File: src/rtl/recon_pkg.sv
// Shared types and defaults for the wavelet reconstruction phase scheduler.
// Latency: n/a (package only).
// Backpressure: n/a; provides the state enum, default parameters and timer width helper.
package recon_pkg;

    typedef enum logic [1:0] {
        IDLE  = 2'd0,
        FILL  = 2'd1,
        RUN   = 2'd2,
        FLUSH = 2'd3
    } recon_state_e;

    localparam int DEF_IN_PERIOD  = 8;
    localparam int DEF_FILL_DEPTH = 3;
    localparam int DEF_PIPE_LAT   = 3;

    // Width of a counter that must hold 0..period inclusive.
    function automatic int recon_tmr_w(input int period);
        return $clog2(period + 1);
    endfunction

endpackage

File: src/rtl/recon_emit_timer.sv
// Period timer plus even/odd select decode for one scheduled sample (real or flush-injected).
// Latency: sel_even PIPE_LAT cycles after restart, sel_odd IN_PERIOD/2 cycles later; both registered.
// Backpressure: none; a restart re-times the period and drops any strobe that has not fired yet.
// Ports: restart/arm (sample accepted, schedule strobes), clear (return to idle),
//        expired (timer reached IN_PERIOD), sel_even/sel_odd (registered strobes).
module recon_emit_timer
    import recon_pkg::*;
#(
    parameter int IN_PERIOD = DEF_IN_PERIOD,
    parameter int PIPE_LAT  = DEF_PIPE_LAT
) (
    input  logic clk,
    input  logic rst_n,
    input  logic restart,
    input  logic arm,
    input  logic clear,
    output logic expired,
    output logic sel_even,
    output logic sel_odd
);

    localparam int TW = recon_tmr_w(IN_PERIOD);
    localparam logic [TW-1:0] T_PER  = TW'(IN_PERIOD);
    localparam logic [TW-1:0] T_EVEN = TW'(PIPE_LAT);
    localparam logic [TW-1:0] T_ODD  = TW'(PIPE_LAT + IN_PERIOD / 2);

    // cnt_q holds the number of cycles since the last accepted sample (that cycle counts as 0).
    logic [TW-1:0] cnt_q, cnt_d;
    logic          armed_q, armed_d;

    assign expired = (cnt_q == T_PER);

    always_comb begin
        cnt_d   = cnt_q;
        armed_d = armed_q;
        if (clear) begin
            cnt_d   = '0;
            armed_d = 1'b0;
        end else if (restart) begin
            cnt_d   = TW'(1);
            armed_d = arm;
        end else if (!expired) begin
            cnt_d = cnt_q + TW'(1);
        end
    end

    // Decode on the next-cycle timer value so the strobes come out of flops
    // exactly PIPE_LAT (and PIPE_LAT+IN_PERIOD/2) cycles after the sample.
    // A restart resets cnt_d to 1, which is what cancels pending strobes.
    always_ff @(posedge clk) begin
        if (!rst_n) begin
            cnt_q    <= '0;
            armed_q  <= 1'b0;
            sel_even <= 1'b0;
            sel_odd  <= 1'b0;
        end else begin
            cnt_q    <= cnt_d;
            armed_q  <= armed_d;
            sel_even <= armed_d && (cnt_d == T_EVEN);
            sel_odd  <= armed_d && (cnt_d == T_ODD);
        end
    end

endmodule

File: src/rtl/recon_phase_sched.sv
// Phase scheduler for one wavelet reconstruction level: shift/select/clear strobes from a sparse din_valid stream.
// Latency: shift_en combinational with din_valid; sel_even PIPE_LAT cycles after an accepted RUN sample.
// Backpressure: none; early samples are accepted and flag period_err, samples during flush are dropped.
// Ports: clk, rst_n (sync, active low), din_valid in; shift_en, zero_sel, sel_even, sel_odd,
//        hist_clr, frame_done, busy, period_err out.
// Build option: define RECON_SCHED_FLUSH_EN to zero-flush the filter tail after a RUN stream stops.
// PIPE_LAT must be at least 1 (strobes are registered) and below IN_PERIOD/2.
module recon_phase_sched
    import recon_pkg::*;
#(
    parameter int IN_PERIOD  = DEF_IN_PERIOD,
    parameter int FILL_DEPTH = DEF_FILL_DEPTH,
    parameter int PIPE_LAT   = DEF_PIPE_LAT
) (
    input  logic clk,
    input  logic rst_n,
    input  logic din_valid,
    output logic shift_en,
    output logic zero_sel,
    output logic sel_even,
    output logic sel_odd,
    output logic hist_clr,
    output logic frame_done,
    output logic busy,
    output logic period_err
);

    localparam logic [1:0] S_IDLE  = 2'(IDLE);
    localparam logic [1:0] S_FILL  = 2'(FILL);
    localparam logic [1:0] S_RUN   = 2'(RUN);
    localparam logic [1:0] S_FLUSH = 2'(FLUSH);
    localparam int         CW      = $clog2(FILL_DEPTH + 2);

    logic [1:0]    state_q, state_d;
    logic [CW-1:0] cnt_q, cnt_d;      // fill samples seen, or injections issued in FLUSH
    logic          expired;
    logic          t_restart, t_arm;
    logic          go_idle, inj, perr_set;
    logic          end_q, perr_q;

    always_comb begin
        state_d   = state_q;
        cnt_d     = cnt_q;
        t_restart = 1'b0;
        t_arm     = 1'b0;
        go_idle   = 1'b0;
        inj       = 1'b0;
        perr_set  = 1'b0;
        case (state_q)
            S_IDLE: begin
                if (din_valid) begin
                    t_restart = 1'b1;
                    if (FILL_DEPTH == 0) begin
                        state_d = S_RUN;
                        t_arm   = 1'b1;
                    end else begin
                        state_d = S_FILL;
                        cnt_d   = CW'(1);
                    end
                end
            end
            S_FILL: begin
                if (din_valid) begin
                    t_restart = 1'b1;
                    perr_set  = !expired;
                    if (cnt_q == CW'(FILL_DEPTH)) begin
                        // this sample completes the history: it is the first RUN t0
                        state_d = S_RUN;
                        t_arm   = 1'b1;
                        cnt_d   = '0;
                    end else begin
                        cnt_d = cnt_q + CW'(1);
                    end
                end else if (expired) begin
                    state_d = S_IDLE;
                    go_idle = 1'b1;
                    cnt_d   = '0;
                end
            end
            S_RUN: begin
                if (din_valid) begin
                    t_restart = 1'b1;
                    t_arm     = 1'b1;
                    perr_set  = !expired;
                end else if (expired) begin
`ifdef RECON_SCHED_FLUSH_EN
                    if (FILL_DEPTH > 0) begin
                        // the timeout cycle itself carries the first zero injection
                        state_d   = S_FLUSH;
                        inj       = 1'b1;
                        t_restart = 1'b1;
                        t_arm     = 1'b1;
                        cnt_d     = CW'(1);
                    end else begin
                        state_d = S_IDLE;
                        go_idle = 1'b1;
                    end
`else
                    state_d = S_IDLE;
                    go_idle = 1'b1;
`endif
                end
            end
`ifdef RECON_SCHED_FLUSH_EN
            S_FLUSH: begin
                perr_set = din_valid;
                if (expired) begin
                    if (cnt_q == CW'(FILL_DEPTH)) begin
                        state_d = S_IDLE;
                        go_idle = 1'b1;
                        cnt_d   = '0;
                    end else begin
                        inj       = 1'b1;
                        t_restart = 1'b1;
                        t_arm     = 1'b1;
                        cnt_d     = cnt_q + CW'(1);
                    end
                end
            end
`endif
            default: begin
                state_d = S_IDLE;
                cnt_d   = '0;
            end
        endcase
    end

    recon_emit_timer #(
        .IN_PERIOD (IN_PERIOD),
        .PIPE_LAT  (PIPE_LAT)
    ) u_timer (
        .clk      (clk),
        .rst_n    (rst_n),
        .restart  (t_restart),
        .arm      (t_arm),
        .clear    (go_idle),
        .expired  (expired),
        .sel_even (sel_even),
        .sel_odd  (sel_odd)
    );

    always_ff @(posedge clk) begin
        if (!rst_n) begin
            state_q <= S_IDLE;
            cnt_q   <= '0;
            end_q   <= 1'b0;
            perr_q  <= 1'b0;
        end else begin
            state_q <= state_d;
            cnt_q   <= cnt_d;
            end_q   <= go_idle;
            perr_q  <= perr_q | perr_set;
        end
    end

    // Real samples are ignored while flushing; shift_en then only carries injections.
    assign shift_en   = rst_n && ((din_valid && (state_q != S_FLUSH)) || inj);
`ifdef RECON_SCHED_FLUSH_EN
    assign zero_sel   = rst_n && inj;
`else
    assign zero_sel   = 1'b0;
`endif
    assign hist_clr   = end_q;
    assign frame_done = end_q;
    assign busy       = (state_q != S_IDLE);
    assign period_err = perr_q;

endmodule

File: config.mk
export PLATFORM = ihp-sg13g2
export DESIGN_NAME = recon_phase_sched
export DESIGN_NICKNAME = d
export VERILOG_FILES = /design/src/rtl/recon_pkg.sv /design/src/rtl/recon_emit_timer.sv /design/src/rtl/recon_phase_sched.sv
export SDC_FILE = /design/constraint.sdc
export NUM_CORES = 1
export LEC_CHECK = 0
export BUFFER_PORTS_ARGS = -buffer_cell sg13g2_buf_4
export CORE_MARGIN = 24
export CORE_UTILIZATION = 34
export DETAILED_ROUTE_END_ITERATION = 10
export GPL_TIMING_DRIVEN = 0
export SYNTH_ARGS = -nofsm -noshare
export SYNTH_HDL_FRONTEND = slang
export SYNTH_HIERARCHICAL = 1
export SYNTH_SLANG_ARGS = --single-unit
File: constraint.sdc
create_clock -name clk -period 1.1 [get_ports clk]
set_input_delay 0.11 -clock clk [delete_from_list [all_inputs] [get_ports clk]]
set_output_delay 0.11 -clock clk [all_outputs]
set_load 0.05 [all_outputs]
# ---- Word-level counts from Yosys, hierarchy flattened
# Cells that the tools add are included.
dict set report totals {
  ff_bits 14
  in_bits 3
}
dict set report op_classes {
  n_addsub 2
  eq_ne 11
  mux 26
  bitwise 2
  reduce_logical 11
}
# op count
set op_table {}
lappend op_table {{$mux W3} 4}
lappend op_table {{$mux W4} 3}
lappend op_table {{$mux W1} 11}
lappend op_table {{$mux W2} 5}
lappend op_table {{$pmux W3 S3} 1}
lappend op_table {{$ne A2 B2 Y1 const B} 3}
lappend op_table {{$pmux W2 S3} 1}
lappend op_table {{$reduce_and A3 Y1} 2}
lappend op_table {{$add A4 B1 Y4 const B} 1}
lappend op_table {{$eq A4 B2 Y1 const B} 1}
lappend op_table {{$eq A4 B3 Y1 const B} 1}
lappend op_table {{$eq A4 B4 Y1 const B} 1}
lappend op_table {{$logic_and A1 B1 Y1} 4}
lappend op_table {{$add A3 B1 Y3 const B} 1}
lappend op_table {{$eq A3 B2 Y1 const B} 1}
lappend op_table {{$ne A3 B2 Y1 const B} 1}
lappend op_table {{$ne A3 B3 Y1 const B} 1}
lappend op_table {{$reduce_or A3 Y1} 1}
lappend op_table {{$eq A2 B1 Y1 const B} 1}
lappend op_table {{$eq A2 B2 Y1 const B} 1}
lappend op_table {{$logic_not A2 Y1} 1}
lappend op_table {{$pmux W1 S2} 1}
lappend op_table {{$reduce_bool A2 Y1} 1}
lappend op_table {{$reduce_or A2 Y1} 1}
lappend op_table {{other kinds (3)} 3}

# ---- Depth between registers and ports, before layout
# Gate-level depths: netlist of the first run.
dict set report depth {
  depth_word 7
  depth_mapped 7
  mapped_depth_nobuf 7
}

# ---- Cells and area by module
# The synthesis of the first run kept the hierarchy.
# module instances cells_each area_per_inst_um2 seq_area_each_um2
set modules_own_cells {}
lappend modules_own_cells {recon_phase_sched 1 56 816.4 342.9}
lappend modules_own_cells {recon_emit_timer 1 30 580.6 342.9}

# ---- Worst setup path after synthesis of the first run
# OpenSTA, ideal clock, no wires.
dict set report synth_path {
  kind {reg-to-reg}
  startpoint {register u_timer.cnt_q[2]}
  endpoint {register u_timer.sel_odd}
  t_arrival_ns 0.894
  slack_ns 0.089
  stages_incl_launch_ff 7
  n_path_buf 0
  period_less_slack_ns 1.011
  cell_sequence {dfrbpq_1 > nor4_1 > nand2b_2 > nor2_1 > nand2b_2 > nor4_2 > and2_1}
}
dict set report synth_between {
  elab_chain_len 7
  word_cells_on_any_way 11
}
# element line
set synth_lines {}
lappend synth_lines {{from (decl)} recon_emit_timer.sv:28} ;# logic [TW-1:0] cnt_q, cnt_d;
lappend synth_lines {{from (signal assigned)} recon_emit_timer.sv:57} ;# cnt_q <= cnt_d;
lappend synth_lines {{$eq A4 B4 Y1 *} recon_emit_timer.sv:31} ;# assign expired = (cnt_q == T_PER);
lappend synth_lines {{net expired} recon_phase_sched.sv:36} ;# logic expired;
lappend synth_lines {{$mux W1 *} {recon_phase_sched.sv:74, recon_phase_sched.sv:85}}
lappend synth_lines {{$mux W1 *} recon_phase_sched.sv:63} ;# if (din_valid) begin
lappend synth_lines {{$mux W1 *} n/a}
lappend synth_lines {{net go_idle} recon_phase_sched.sv:38} ;# logic go_idle, inj, perr_set;
lappend synth_lines {{$mux W4} recon_emit_timer.sv:36} ;# if (clear) begin
lappend synth_lines {{$eq A4 B3 Y1} recon_emit_timer.sv:60} ;# sel_odd <= armed_d && (cnt_d == T_ODD);
lappend synth_lines {{$logic_and A1 B1 Y1 *} recon_emit_timer.sv:60}
lappend synth_lines {{to (signal assigned)} recon_emit_timer.sv:60}
lappend synth_lines {{to (decl)} recon_emit_timer.sv:19} ;# output logic sel_odd
# Mark *: on every way through the listed nets, which the timed path passes. The rest lies on a longest branch.
# A chain may end at the register's enable or synchronous reset.

# ---- Worst setup path in the final report of the first run
dict set report layout_path {
  startpoint {register state_q[0]}
  endpoint {output port shift_en}
}
dict set report layout_between {
  elab_chain_len 3
}
# element line
set layout_lines {}
lappend layout_lines {{from (decl)} recon_phase_sched.sv:34} ;# logic [1:0] state_q, state_d;
lappend layout_lines {{from (signal assigned)} recon_phase_sched.sv:149} ;# state_q <= state_d;
lappend layout_lines {{$ne A2 B2 Y1} recon_phase_sched.sv:157} ;# assign shift_en = rst_n && ((din_valid && (state_q != S_FLUSH)) || inj);
lappend layout_lines {{$logic_and A1 B1 Y1 (2 in a row)} recon_phase_sched.sv:157}
lappend layout_lines {{to (decl)} recon_phase_sched.sv:18} ;# output logic shift_en,
# Every way passes these cells.

==> impl_results.md, run 1 <==
* Post-Synthesis Cells at 86
* Tap Count at 0
* Die height at 112.1 um
* Die Width at 112.1 um
* Post-Syn Area at 0.001397 sq mm
* Fmax at 0.9644 GHz
* Vias per cell at 5.426
* RePlAce Congestion at 0.4918
* Crit path kind: flip-flop to output port
* Pins Over Slew Limit at 0
* Root Buffer Master: buf_2
* Crit. End Element: output port
* Most frequent cells in the layout: 14 x tiehi, 12 x buf_1, 12 x dfrbpq_1, 8 x nand2b_1, 8 x buf_4
* Hold Path Class: input port to flip-flop
* Leakage at 139.8 nW
* Sinks on the clock net at 14
* Wire length on Metal3 at 963 um
* Status: complete, no violations
* Layout area overhead at 28.31%
* Vias in the first global route at 608
* Setup violators final at 0
* IO buf count at 9
* Post-route Metal2 wirelength at 1203 um
* Die Footprint at 0.01257 sq mm
* CTS tree: done
* Rows at 16
* Dpl ws at -0.09727 ns
* H-tree levels at 1
* CTS clock-pin slew for the worst setup and hold paths at 0.08 ns
* Fin crit share at 0.9427
* Crit path DAT at 0.93 ns
* Crit path time final at 1.037 ns
* Max_cap viols at 0
* Initial core utilization at 0.3618
* Largest net degree at the start of global routing at 9
* Clock Latency Late Sink at 0.18 ns
* Initial antenna violation count at 0
* Metal4 wire len at 92 um
* Seq cells post-synth at 14
* First-pass GRT wire length at 3600 um
* Wire per inst at 18.52 um
* Post-synthesis sequential area ratio at 0.4909
* Congestion Overflow GR at 0
* CTS Buffer Depth at 2
* Startpoint Class: flip-flop
* Worst Tran Pin Value at 0.1846 ns
* Max Fanout on Critical Path at 8
* WHS at 0.1092 ns
* IO Count at 11
* Post-DP HPWL at 1576 um
* Ratio of cells with drive above 1 in the final layout at 0.2213
* ANT cells at 0
* CP required at 0.99 ns
* Routed vias at 662
* Core footprint at 0.003861 sq mm
* Final Hold Viols at 0
* Most common cell after layout, fill and taps aside: tiehi
* Total GRT Usage at 0.02540
* Post-route DRC at 0
* Nets@finish at 127
* Count of cell types in the netlist at 27
* Peak supply drop at 2.421 mV
* Drt initial violations at 75
* Setup Skew at 0.004590 ns
* Max transition margin at 0.9264
* Antenna-violating nets left at 0
* CTS Buf Count at 3
* WL final at 2259 um
* Synthesized area per cell at 16.25 sq um
* Synthesis Warnings at 4
* Final WS setup at 0.06307 ns
* Max-fanout violation count at 0
* P per Cell Area at 548.0 mW/mm^2
* 1st-pass router iterations at 4
==> through the flow <==
| step | power, mW | setup TNS (ns) | cells | utilization | area, sq um |
|---|---|---|---|---|---|
| after floorplan | 0.7904 | 0 | 98 | - | 1484 |
| after global placement | 0.8151 | -0.2778 | 107 | 0.4182 | 1615 |
| after detailed placement | 0.8198 | -0.3152 | 110 | 0.4239 | 1637 |
| after CTS | 0.9792 | 0 | 113 | 0.4464 | 1724 |
| after global routing | 1.013 | -0.01394 | 122 | 0.4643 | 1793 |
| final | 0.9823 | 0 | 122 | 0.4643 | 1793 |
==> power breakdown <==
| part | switching, mW | internal (mW) |
|---|---|---|
| Sequential | 0.0147 | 0.699 |
| Clock | 0.104 | 0.0552 |
| Combinational | 0.0567 | 0.0528 |
| Total | 0.175 | 0.807 |
==> area by class of cell <==
| type | instances | area (sq um) |
|---|---|---|
| Clock buffer | 3 | 27.22 |
| Buffer | 3 | 38.10 |
| Fill cell | 233 | 2068 |
| Multi-Input combinational cell | 61 | 642.3 |
| Inverter | 5 | 27.22 |
| Sequential cell | 14 | 689.5 |
| Timing Repair Buffer | 21 | 259.5 |
| Tie cell | 15 | 108.9 |
==> kinds of logic (layout without fill, tap and decap cells) <==
family / Yosys count / in the layout / synth area share
compound gates: 13 / 13 / 0.09348
xor+xnor: 5 / 5 / 0.05195
buf+inv: 8 / 32 / 0.04675
flops: 14 / 14 / 0.4909
other cells: 3 / 15 / 0.01558
simple gates: 43 / 43 / 0.3013
==> metal layers <==
metal / vias to the layer above / share of wire / track usage
Metal1: 353 / - / -
Metal2: 287 / 0.53 / 0.06639
Metal3: 22 / 0.43 / 0.03856
Metal4: 0 / 0.041 / 0
Metal5: - / 0 / 0
==> repair_timing <==
action | 4_1_cts | 5_1_grt
hold buffers | 0 | 0
setup buffers | 0 | 9
endpoints found under the setup margin | 8 | 3
pin swaps | 0 | 1
gates resized for setup | 10 | 2
==> worst max-delay path, cell delays in order (launching register included) <==
cell      delay (ns)
dfrbpq_2        0.22
buf_8           0.08
buf_8           0.08
a21oi_2         0.09
buf_8           0.09
and2_2          0.10
buf_8           0.09
==> cells in the mapped netlist <==
| master | count | area share |
|---|---|---|
| inv_1 | 5 | 0.019 |
| xnor2_1 | 3 | 0.031 |
| nor2b_2 | 2 | 0.018 |
| nand3b_1 | 2 | 0.018 |
| nand4_1 | 2 | 0.016 |
| a21oi_1 | 6 | 0.039 |
| nand3_1 | 2 | 0.013 |
| nand2b_1 | 8 | 0.052 |
| nand2b_2 | 2 | 0.021 |
| a21oi_2 | 1 | 0.010 |
| tiehi | 2 | 0.010 |
| a22oi_1 | 1 | 0.0078 |
| a221oi_1 | 1 | 0.010 |
| buf_1 | 2 | 0.010 |
| buf_8 | 1 | 0.017 |
| o21ai_1 | 4 | 0.026 |
| nor4_2 | 1 | 0.016 |
| nor2_1 | 2 | 0.010 |
| and2_1 | 3 | 0.019 |
| nor2b_1 | 4 | 0.026 |
| nor3_1 | 5 | 0.032 |
| or2_2 | 1 | 0.0078 |
| nand2_1 | 7 | 0.036 |
| dfrbpq_1 | 14 | 0.49 |
| tielo | 1 | 0.0052 |
| nor4_1 | 2 | 0.016 |
| xor2_1 | 2 | 0.021 |
==> flip-flops by register name (all words and copies together), names as in the netlist <==
name              flops
u_timer/armed_q       1
frame_done            1
u_timer/sel_odd       1
cnt_q                 3
period_err            1
state_q               2
u_timer/sel_even      1
u_timer/cnt_q         4
==> path summary, 6_finish.rpt <==
path | startpoint | to | slack [ns] | cells past startpoint
worst max-delay path | state_q[0] | shift_en | 0.06 | 6
worst max register to register | state_q[0] | u_timer/sel_even | 0.09 | 6
worst min register to register | cnt_q[2] | cnt_q[2] | 0.32 | 2
worst min-delay path | rst_n | period_err | 0.11 | 2
Power figures use the tool's default switching activity.
==> run 2, diff against run 1 <==
- ABC_AREA: default -> 1
==> run 2 against run 1 <==
Against the previous run:
- cell area rose by 0.30%
- via count up 4.2%
- maximum frequency down 2.2%
- global-route usage rose by 0.10 points
- flip-flop and latch count is the same
- cell count grew 13%
- worst setup slack worse by 0.023 ns
- power increased by 0.50%
- combinational power grew 6%
- non-clock buffer count shrank 5
==> impl_results.md, run 2 <==
* Main synth FF type: dfrbpq_1
* Final Hold Viols at 0 (unchanged)
* CTS Buffer Depth at 2 (unchanged)
* RePlAce Congestion at 0.4585 (-6.8%)
* Congestion Overflow GR at 0 (unchanged)
* Sequential power share at 0.726 (about the same)
* P per Cell Area at 549.1 mW/mm^2 (+0.20%)
* Initial core utilization at 0.3681 (+0.006264)
* Seq cells post-synth at 14 (unchanged)
* Sw Share at 0.1893 (+0.01113)
* Final instance area at 0.001798 sq mm (+0.30%)
* Area of the multi-input gates at 653.2 sq um (+1.7%)
* Clk pwr share at 0.157 (-0.005)
* Crit. End Element: flip-flop
* Crit path DAT at 1.12 ns (+0.19 ns)
* Most common cell after layout, fill and taps aside: nand2_1
* Top flop regs: u_timer/cnt_q: 4 flops, cnt_q: 3 flops, state_q: 2 flops
* R2R Setup Slk at 0.04 ns (-0.05 ns)
* Most frequent cell after synthesis: nand2_1
* Die height at 113.4 um (+1.1%)
* WHS at 0.08277 ns (-0.02648 ns)
* Drt initial violations at 39 (-48%)
* Startpoint Class: flip-flop
* First-pass GRT wire length at 3744 um (+4.0%)
* Post-Syn Area at 0.001453 sq mm (+4.0%)
* P_int at 0.8002 mW (-0.86%)
* Crit. Startpoint: cnt_q[0]
* Setup violators final at 0 (unchanged)
* Post-Synthesis Cells at 106 (+23%)
* Sequential Area at 700.4 sq um (+1.6%)
* Worst reg2reg endpoint: u_timer/sel_odd
* Vias per cell at 5.000 (-7.9%)
* Crit path kind: flip-flop to flip-flop
* Max Fanout on Critical Path at 3 (-5)
* WL final at 2343 um (+3.7%)
* Post-synthesis sequential area ratio at 0.4719 (-0.01901)
* Top cells by area, synth: dfrbpq_1 47%, nand2_1 9.0%, nand2_2 6.7%, nor2_1 6.5%, inv_1 3.7%
* Max transition margin at 0.9327 (+0.006354)
* NetSw at 0.1869 mW (+6.8%)
* Antenna-violating nets left at 0 (unchanged)
* Fillers at 261 (+12%)
* Rows at 16 (unchanged)
* Top cell type's share of synthesized area at 0.4719 (-0.01901)
* Worst Tran Pin Value at 0.1686 ns (-0.01593 ns)
* Top reg by flops: u_timer/cnt_q
* Crit path to: u_timer/sel_odd
* Post-DP HPWL at 1808 um (+15%)
* Die Width at 113.4 um (+1.1%)
* Vias in the first global route at 661 (+8.7%)
* CTS Hold Bufs at 0 (unchanged)
* Die Footprint at 0.01286 sq mm (+2.3%)
* Max-fanout violation count at 0 (unchanged)
* Comb power frac at 0.117 (+0.006)
* Setup Skew at 0.004032 ns (-0.0005588 ns)
* CTS clock-pin slew for the worst setup and hold paths at 0.07 ns (about the same)
* Fmax at 0.9434 GHz (-2.2%)
* Nets@finish at 143 (+13%)
* Largest net degree at the start of global routing at 8 (-1)
* 1st-pass router iterations at 4 (unchanged)
* Status: complete, no violations
* CTS tree: done
* CP required at 1.16 ns (+0.17 ns)
* Core footprint at 0.003948 sq mm (+2.3%)
* Hold Path Class: input port to flip-flop
* Leakage at 138.9 nW (-0.60%)
* Max FFs per register at 4 (unchanged)
* Tap Count at 0 (unchanged)
* Peak supply drop at 3.613 mV (+49%)
* Total GRT Usage at 0.02640 (+0.0009957)
* Synthesized area per cell at 13.71 sq um (-16%)
* IO Count at 11 (unchanged)
* Initial antenna violation count at 0 (unchanged)
* Sinks on the clock net at 14 (unchanged)
* H-tree levels at 1 (unchanged)
* Wire per inst at 16.98 um (-8.3%)
* ANT cells at 0 (unchanged)
* CTS Buf Count at 3 (unchanged)
* Top cells by count, synth: 18 x nand2_1, 14 x dfrbpq_1, 13 x nor2_1
* R2R cell count at 10 (+4)
* Post-route DRC at 0 (unchanged)
* Layout area overhead at 23.72%
* Fin crit share at 0.9637 (+0.02100)
* Finished Core Util at 0.4554 (-0.008863)
* IO buf count at 9 (unchanged)
* Routed vias at 690 (+4.2%)
* R2R Path Start: cnt_q[0]
* Unrepaired setup endpoints after global routing: true
* Largest area contributor in the netlist: dfrbpq_1
* Synthesis Warnings at 4 (unchanged)
* Clock Latency Late Sink at 0.18 ns (about the same)
* Crit path time final at 1.060 ns (+0.02310 ns)
* Count of cell types in the netlist at 19 (-30%)
* Max_cap viols at 0 (unchanged)
* Placed inst area at 0.001671 sq mm (+2.1%)
* Pins Over Slew Limit at 0 (unchanged)
* Most frequent cells in the layout: 16 x nand2_1, 14 x tiehi, 11 x nand2_2, 10 x inv_1, 10 x buf_1
* Root Buffer Master: buf_2
* Ratio of cells with drive above 1 in the final layout at 0.3333 (+0.1120)
## run 2: critical path, stage by stage (launching register included)
cell,delay (ns)
dfrbpq_2,0.21
nand2_2,0.06
or2_1,0.12
nand2b_1,0.10
nand2b_1,0.05
nand2_1,0.06
o21ai_1,0.06
nand2_2,0.08
nor2_2,0.07
nand2_2,0.08
nor2_2,0.05
## run 2: what timing repair did
| item | 4_1_cts | 5_1_grt |
|---|---|---|
| pin swaps | 1 | 5 |
| setup buffers | 1 | 7 |
| endpoints found under the setup margin | 2 | 4 |
| gates resized for setup | 5 | 10 |
## run 2: area by class of cell
class                           instances  share of cell area
Sequential cell                        14              0.3895
Multi-Input combinational cell         72              0.3633
Inverter                               15             0.05853
Clock buffer                            3             0.01514
Timing Repair Buffer                   17              0.1049
Buffer                                  2            0.008073
Tie cell                               15             0.06054
## run 2: kinds of logic after synthesis
logic type,share of synthesized area
AOI/OAI and AO/OA,0.06242
and+or+nand+nor,0.3683
DFF,0.4719
buffers and inverters,0.08240
other,0.01498
## run 2: worst min-delay path by stage
stage	startpoint	end	depth (start not counted)
finish	rst_n	cnt_q[0]	3
global route	rst_n	cnt_q[0]	3
CTS	rst_n	cnt_q[0]	3
detailed placement	rst_n	cnt_q[0]	3
global placement	rst_n	cnt_q[0]	3
floorplan	rst_n	cnt_q[0]	2
## run 2: metrics by stage
step                power (mW)  setup TNS (ns)  setup WS (ns)  instances
finish                  0.9873               0        0.03997        138
global route             1.023         -0.1741       -0.09026        138
CTS                     0.9877               0       0.003736        131
detailed placement      0.8378        -0.05542       -0.02788        127
global placement        0.8361       -0.006309      -0.006309        127
floorplan               0.8079               0         0.1250        118
## run 2: power groups by stage
stage               combinational [mW]  sequential [mW]  clock (mW)
finish                           0.116            0.717       0.155
global route                     0.129            0.716       0.178
CTS                              0.113            0.715       0.160
detailed placement               0.110            0.727           0
global placement                 0.109            0.727           0
floorplan                       0.0784            0.730           0
## run 2: per-layer routing
layer	GRT usage	wire, um	share of wire	vias to the layer above
Metal5	0	0	0	-
Metal4	0	38	0.016	0
Metal3	0.04144	983	0.42	7
Metal2	0.06716	1321	0.56	294
Metal1	-	-	-	389
==> run 3, diff against run 2 <==
- CELL_PAD_IN_SITES_DETAIL_PLACEMENT: default -> 1
- CELL_PAD_IN_SITES_GLOBAL_PLACEMENT: default -> 1
- CTS_CLUSTER_SIZE: default -> 8
- PLACE_DENSITY_LB_ADDON: default -> 0.1
==> run 3 against run 2 <==
Against the previous run:
- worst setup slack got worse by 0.0060 ns
- sequential power about the same
- register-to-register slack about the same
- critical path type unchanged
- largest power group unchanged
==> impl_results.md, run 3 (synthesis results as in run 2) <==
* IO buf count at 9 (unchanged)
* Most frequent cells in the layout: 15 x nand2_1, 14 x tiehi, 12 x nand2_2, 11 x buf_1
* Total GRT Usage at 0.03005 (+0.003655)
* Vias per cell at 4.878 (-2.4%)
* WHS Endpoint: cnt_q[0]
* Layout area overhead at 24.59%
* Final WS setup at 0.03395 ns (-0.006012 ns)
* H-tree levels at 1 (unchanged)
* R2R cell count at 10 (unchanged)
* Comb power frac at 0.120 (+0.003)
* Max Fanout on Critical Path at 3 (unchanged)
* 1st-pass router iterations at 4 (unchanged)
* Antenna-violating nets left at 0 (unchanged)
* RePlAce Congestion at 0.4428 (-3.4%)
* Placed Cells at 127 (unchanged)
* Clk pwr share at 0.158 (about the same)
* Sw Share at 0.1920 (+0.002727)
* Fmax at 0.9380 GHz (-0.56%)
* Initial antenna violation count at 0 (unchanged)
* Congestion Overflow GR at 0 (unchanged)
* Tap Count at 0 (unchanged)
* Wire length on Metal3 at 1024 um (+4.2%)
* Crit path kind: flip-flop to flip-flop
* Wire per inst at 18.60 um (+9.5%)
* Ratio of cells with drive above 1 in the final layout at 0.3381 (+0.004796)
* Initial core utilization at 0.3681 (unchanged)
* Crit. End Element: flip-flop
* Fin crit share at 0.9691 (+0.005466)
* Post-DP HPWL at 2053 um (+14%)
* Top reg by flops: u_timer/cnt_q
* Crit path time final at 1.066 ns (+0.006012 ns)
* Sinks on the clock net at 14 (unchanged)
* Post-route DRC at 0 (unchanged)
* Die Width at 113.4 um (unchanged)
* Sequential power share at 0.722 (-0.004)
* Max-fanout violation count at 0 (unchanged)
* Max transition margin at 0.9365 (+0.003792)
* R2R Path Start: cnt_q[1]
* Dpl ws at -0.06726 ns (-0.03938 ns)
* NetSw at 0.1904 mW (+1.9%)
* WHS at 0.07779 ns (-0.004980 ns)
* HP Start: rst_n
* Nets@finish at 144 (+0.70%)
* CTS Buf Count at 3 (unchanged)
* Drt initial violations at 28 (-28%)
* IO Count at 11 (unchanged)
* Rows at 16 (unchanged)
* Die Footprint at 0.01286 sq mm (unchanged)
* R2R Setup Slk at 0.03 ns (about the same)
* Unrepaired setup endpoints after global routing: true
* Routed vias at 678 (-1.7%)
* CTS Buffer Depth at 2 (unchanged)
* Peak supply drop at 3.390 mV (-6.2%)
* Worst Hold Depth at 3 (unchanged)
* Worst Tran Pin Value at 0.1591 ns (-0.009508 ns)
* Die height at 113.4 um (unchanged)
* Startpoint Class: flip-flop
* Clock Latency Late Sink at 0.18 ns (about the same)
* P per Cell Area at 547.5 mW/mm^2 (-0.29%)
* Max_cap viols at 0 (unchanged)
* ANT cells at 0 (unchanged)
* Leakage at 126.8 nW (-8.7%)
* CTS clock-pin slew for the worst setup and hold paths at 0.08 ns (about the same)
* Top flop regs: u_timer/cnt_q: 4 flops, cnt_q: 3 flops, state_q: 2 flops
* Core footprint at 0.003948 sq mm (unchanged)
* P_int at 0.8009 mW (about the same)
* Pins Over Slew Limit at 0 (unchanged)
* Final Hold Viols at 0 (unchanged)
* Root Buffer Master: buf_2
* Status: complete, no violations
* Setup Skew at 0.006275 ns (+0.002244 ns)
* Most common cell after layout, fill and taps aside: nand2_1
* Crit path DAT at 1.12 ns (about the same)
* CTS tree: done
* Post-route Metal2 wirelength at 1550 um (+17%)
* CP required at 1.16 ns (about the same)
* Finished Layout Cells at 139 (+0.72%)
* Largest net degree at the start of global routing at 8 (unchanged)
* Hold Path Class: input port to flip-flop
* Max FFs per register at 4 (unchanged)
* Metal4 wire len at 10 um (-74%)
* Worst reg2reg endpoint: u_timer/sel_odd
* Finished Core Util at 0.4586 (+0.003217)
* Vias in the first global route at 697 (+5.4%)
* WL final at 2585 um (+10%)
* Setup violators final at 0 (unchanged)
* First-pass GRT wire length at 4154 um (+11%)
[run 3: cell count changes in the layout (fill, tap and decap cells not counted)]
cell | previous run | this run
nor2_2 | 9 | 10
buf_1 | 10 | 11
dfrbpq_1 | 6 | 7
nand2_1 | 16 | 15
nand2_2 | 11 | 12
dfrbpq_2 | 8 | 7
nor2_1 | 9 | 8
[run 3: area by class of cell]
class	count	area [sq um]
tie	15	108.9
sequential	14	698.5
buffer	2	14.52
inverter	15	105.2
timing repair buffer	18	196.0
clock buffer	3	27.22
fill	295	2137
multi-input combinational	72	660.4
[run 3: what timing repair did]
action	4_1_cts	5_1_grt
hold buffers	0	0
endpoints found under the setup margin	3	4
setup buffers	2	7
endpoints found under the hold margin	0	0
resized for setup	10	6
pin swaps	1	6
[run 3: how the worst max path moves through the flow]
stage	depth (start not counted)	from	slack, ns	endpoint
global placement	10	u_timer/cnt_q[0]	-0.07	u_timer/sel_even
detailed placement	10	u_timer/cnt_q[0]	-0.07	u_timer/sel_even
finish	10	cnt_q[1]	0.03	u_timer/sel_odd
floorplan	11	state_q[1]	0.13	u_timer/sel_even
CTS	10	cnt_q[0]	0.003	u_timer/sel_even
global route	10	u_timer/cnt_q[0]	-0.08	u_timer/sel_even
[run 3: layer usage]
| metal | track usage | vias up | part of all wire |
|---|---|---|---|
| Metal4 | 0 | 0 | 0.0039 |
| Metal2 | 0.08060 | 288 | 0.60 |
| Metal3 | 0.04401 | 2 | 0.40 |
| Metal5 | 0 | - | 0 |
| Metal1 | - | 388 | - |
[run 3: power groups by stage]
stage | clock network [mW] | registers [mW] | logic [mW]
finish | 0.156 | 0.716 | 0.119
global route | 0.182 | 0.715 | 0.133
CTS | 0.167 | 0.716 | 0.116
detailed placement | 0 | 0.728 | 0.113
global placement | 0 | 0.727 | 0.111
floorplan | 0 | 0.730 | 0.0784
[run 3: worst max-delay path: stages, from the launching register on]
cell and delay [ns]:
dfrbpq_2 0.22, nand2_2 0.07, or2_1 0.13, nand2b_1 0.10
nand2b_1 0.05, nand2_1 0.06, o21ai_1 0.06, nand2_2 0.08
nor2_2 0.06, nand2_2 0.07, nor2_2 0.06
[run 3: through the flow]
| stage | power [mW] | area, sq um | setup TNS [ns] |
|---|---|---|---|
| after floorplan | 0.8079 | 1540 | 0 |
| after global placement | 0.8385 | 1671 | -0.1344 |
| after detailed placement | 0.8411 | 1671 | -0.1292 |
| after CTS | 0.9990 | 1740 | 0 |
| after global routing | 1.030 | 1811 | -0.1505 |
| final | 0.9913 | 1811 | 0 |
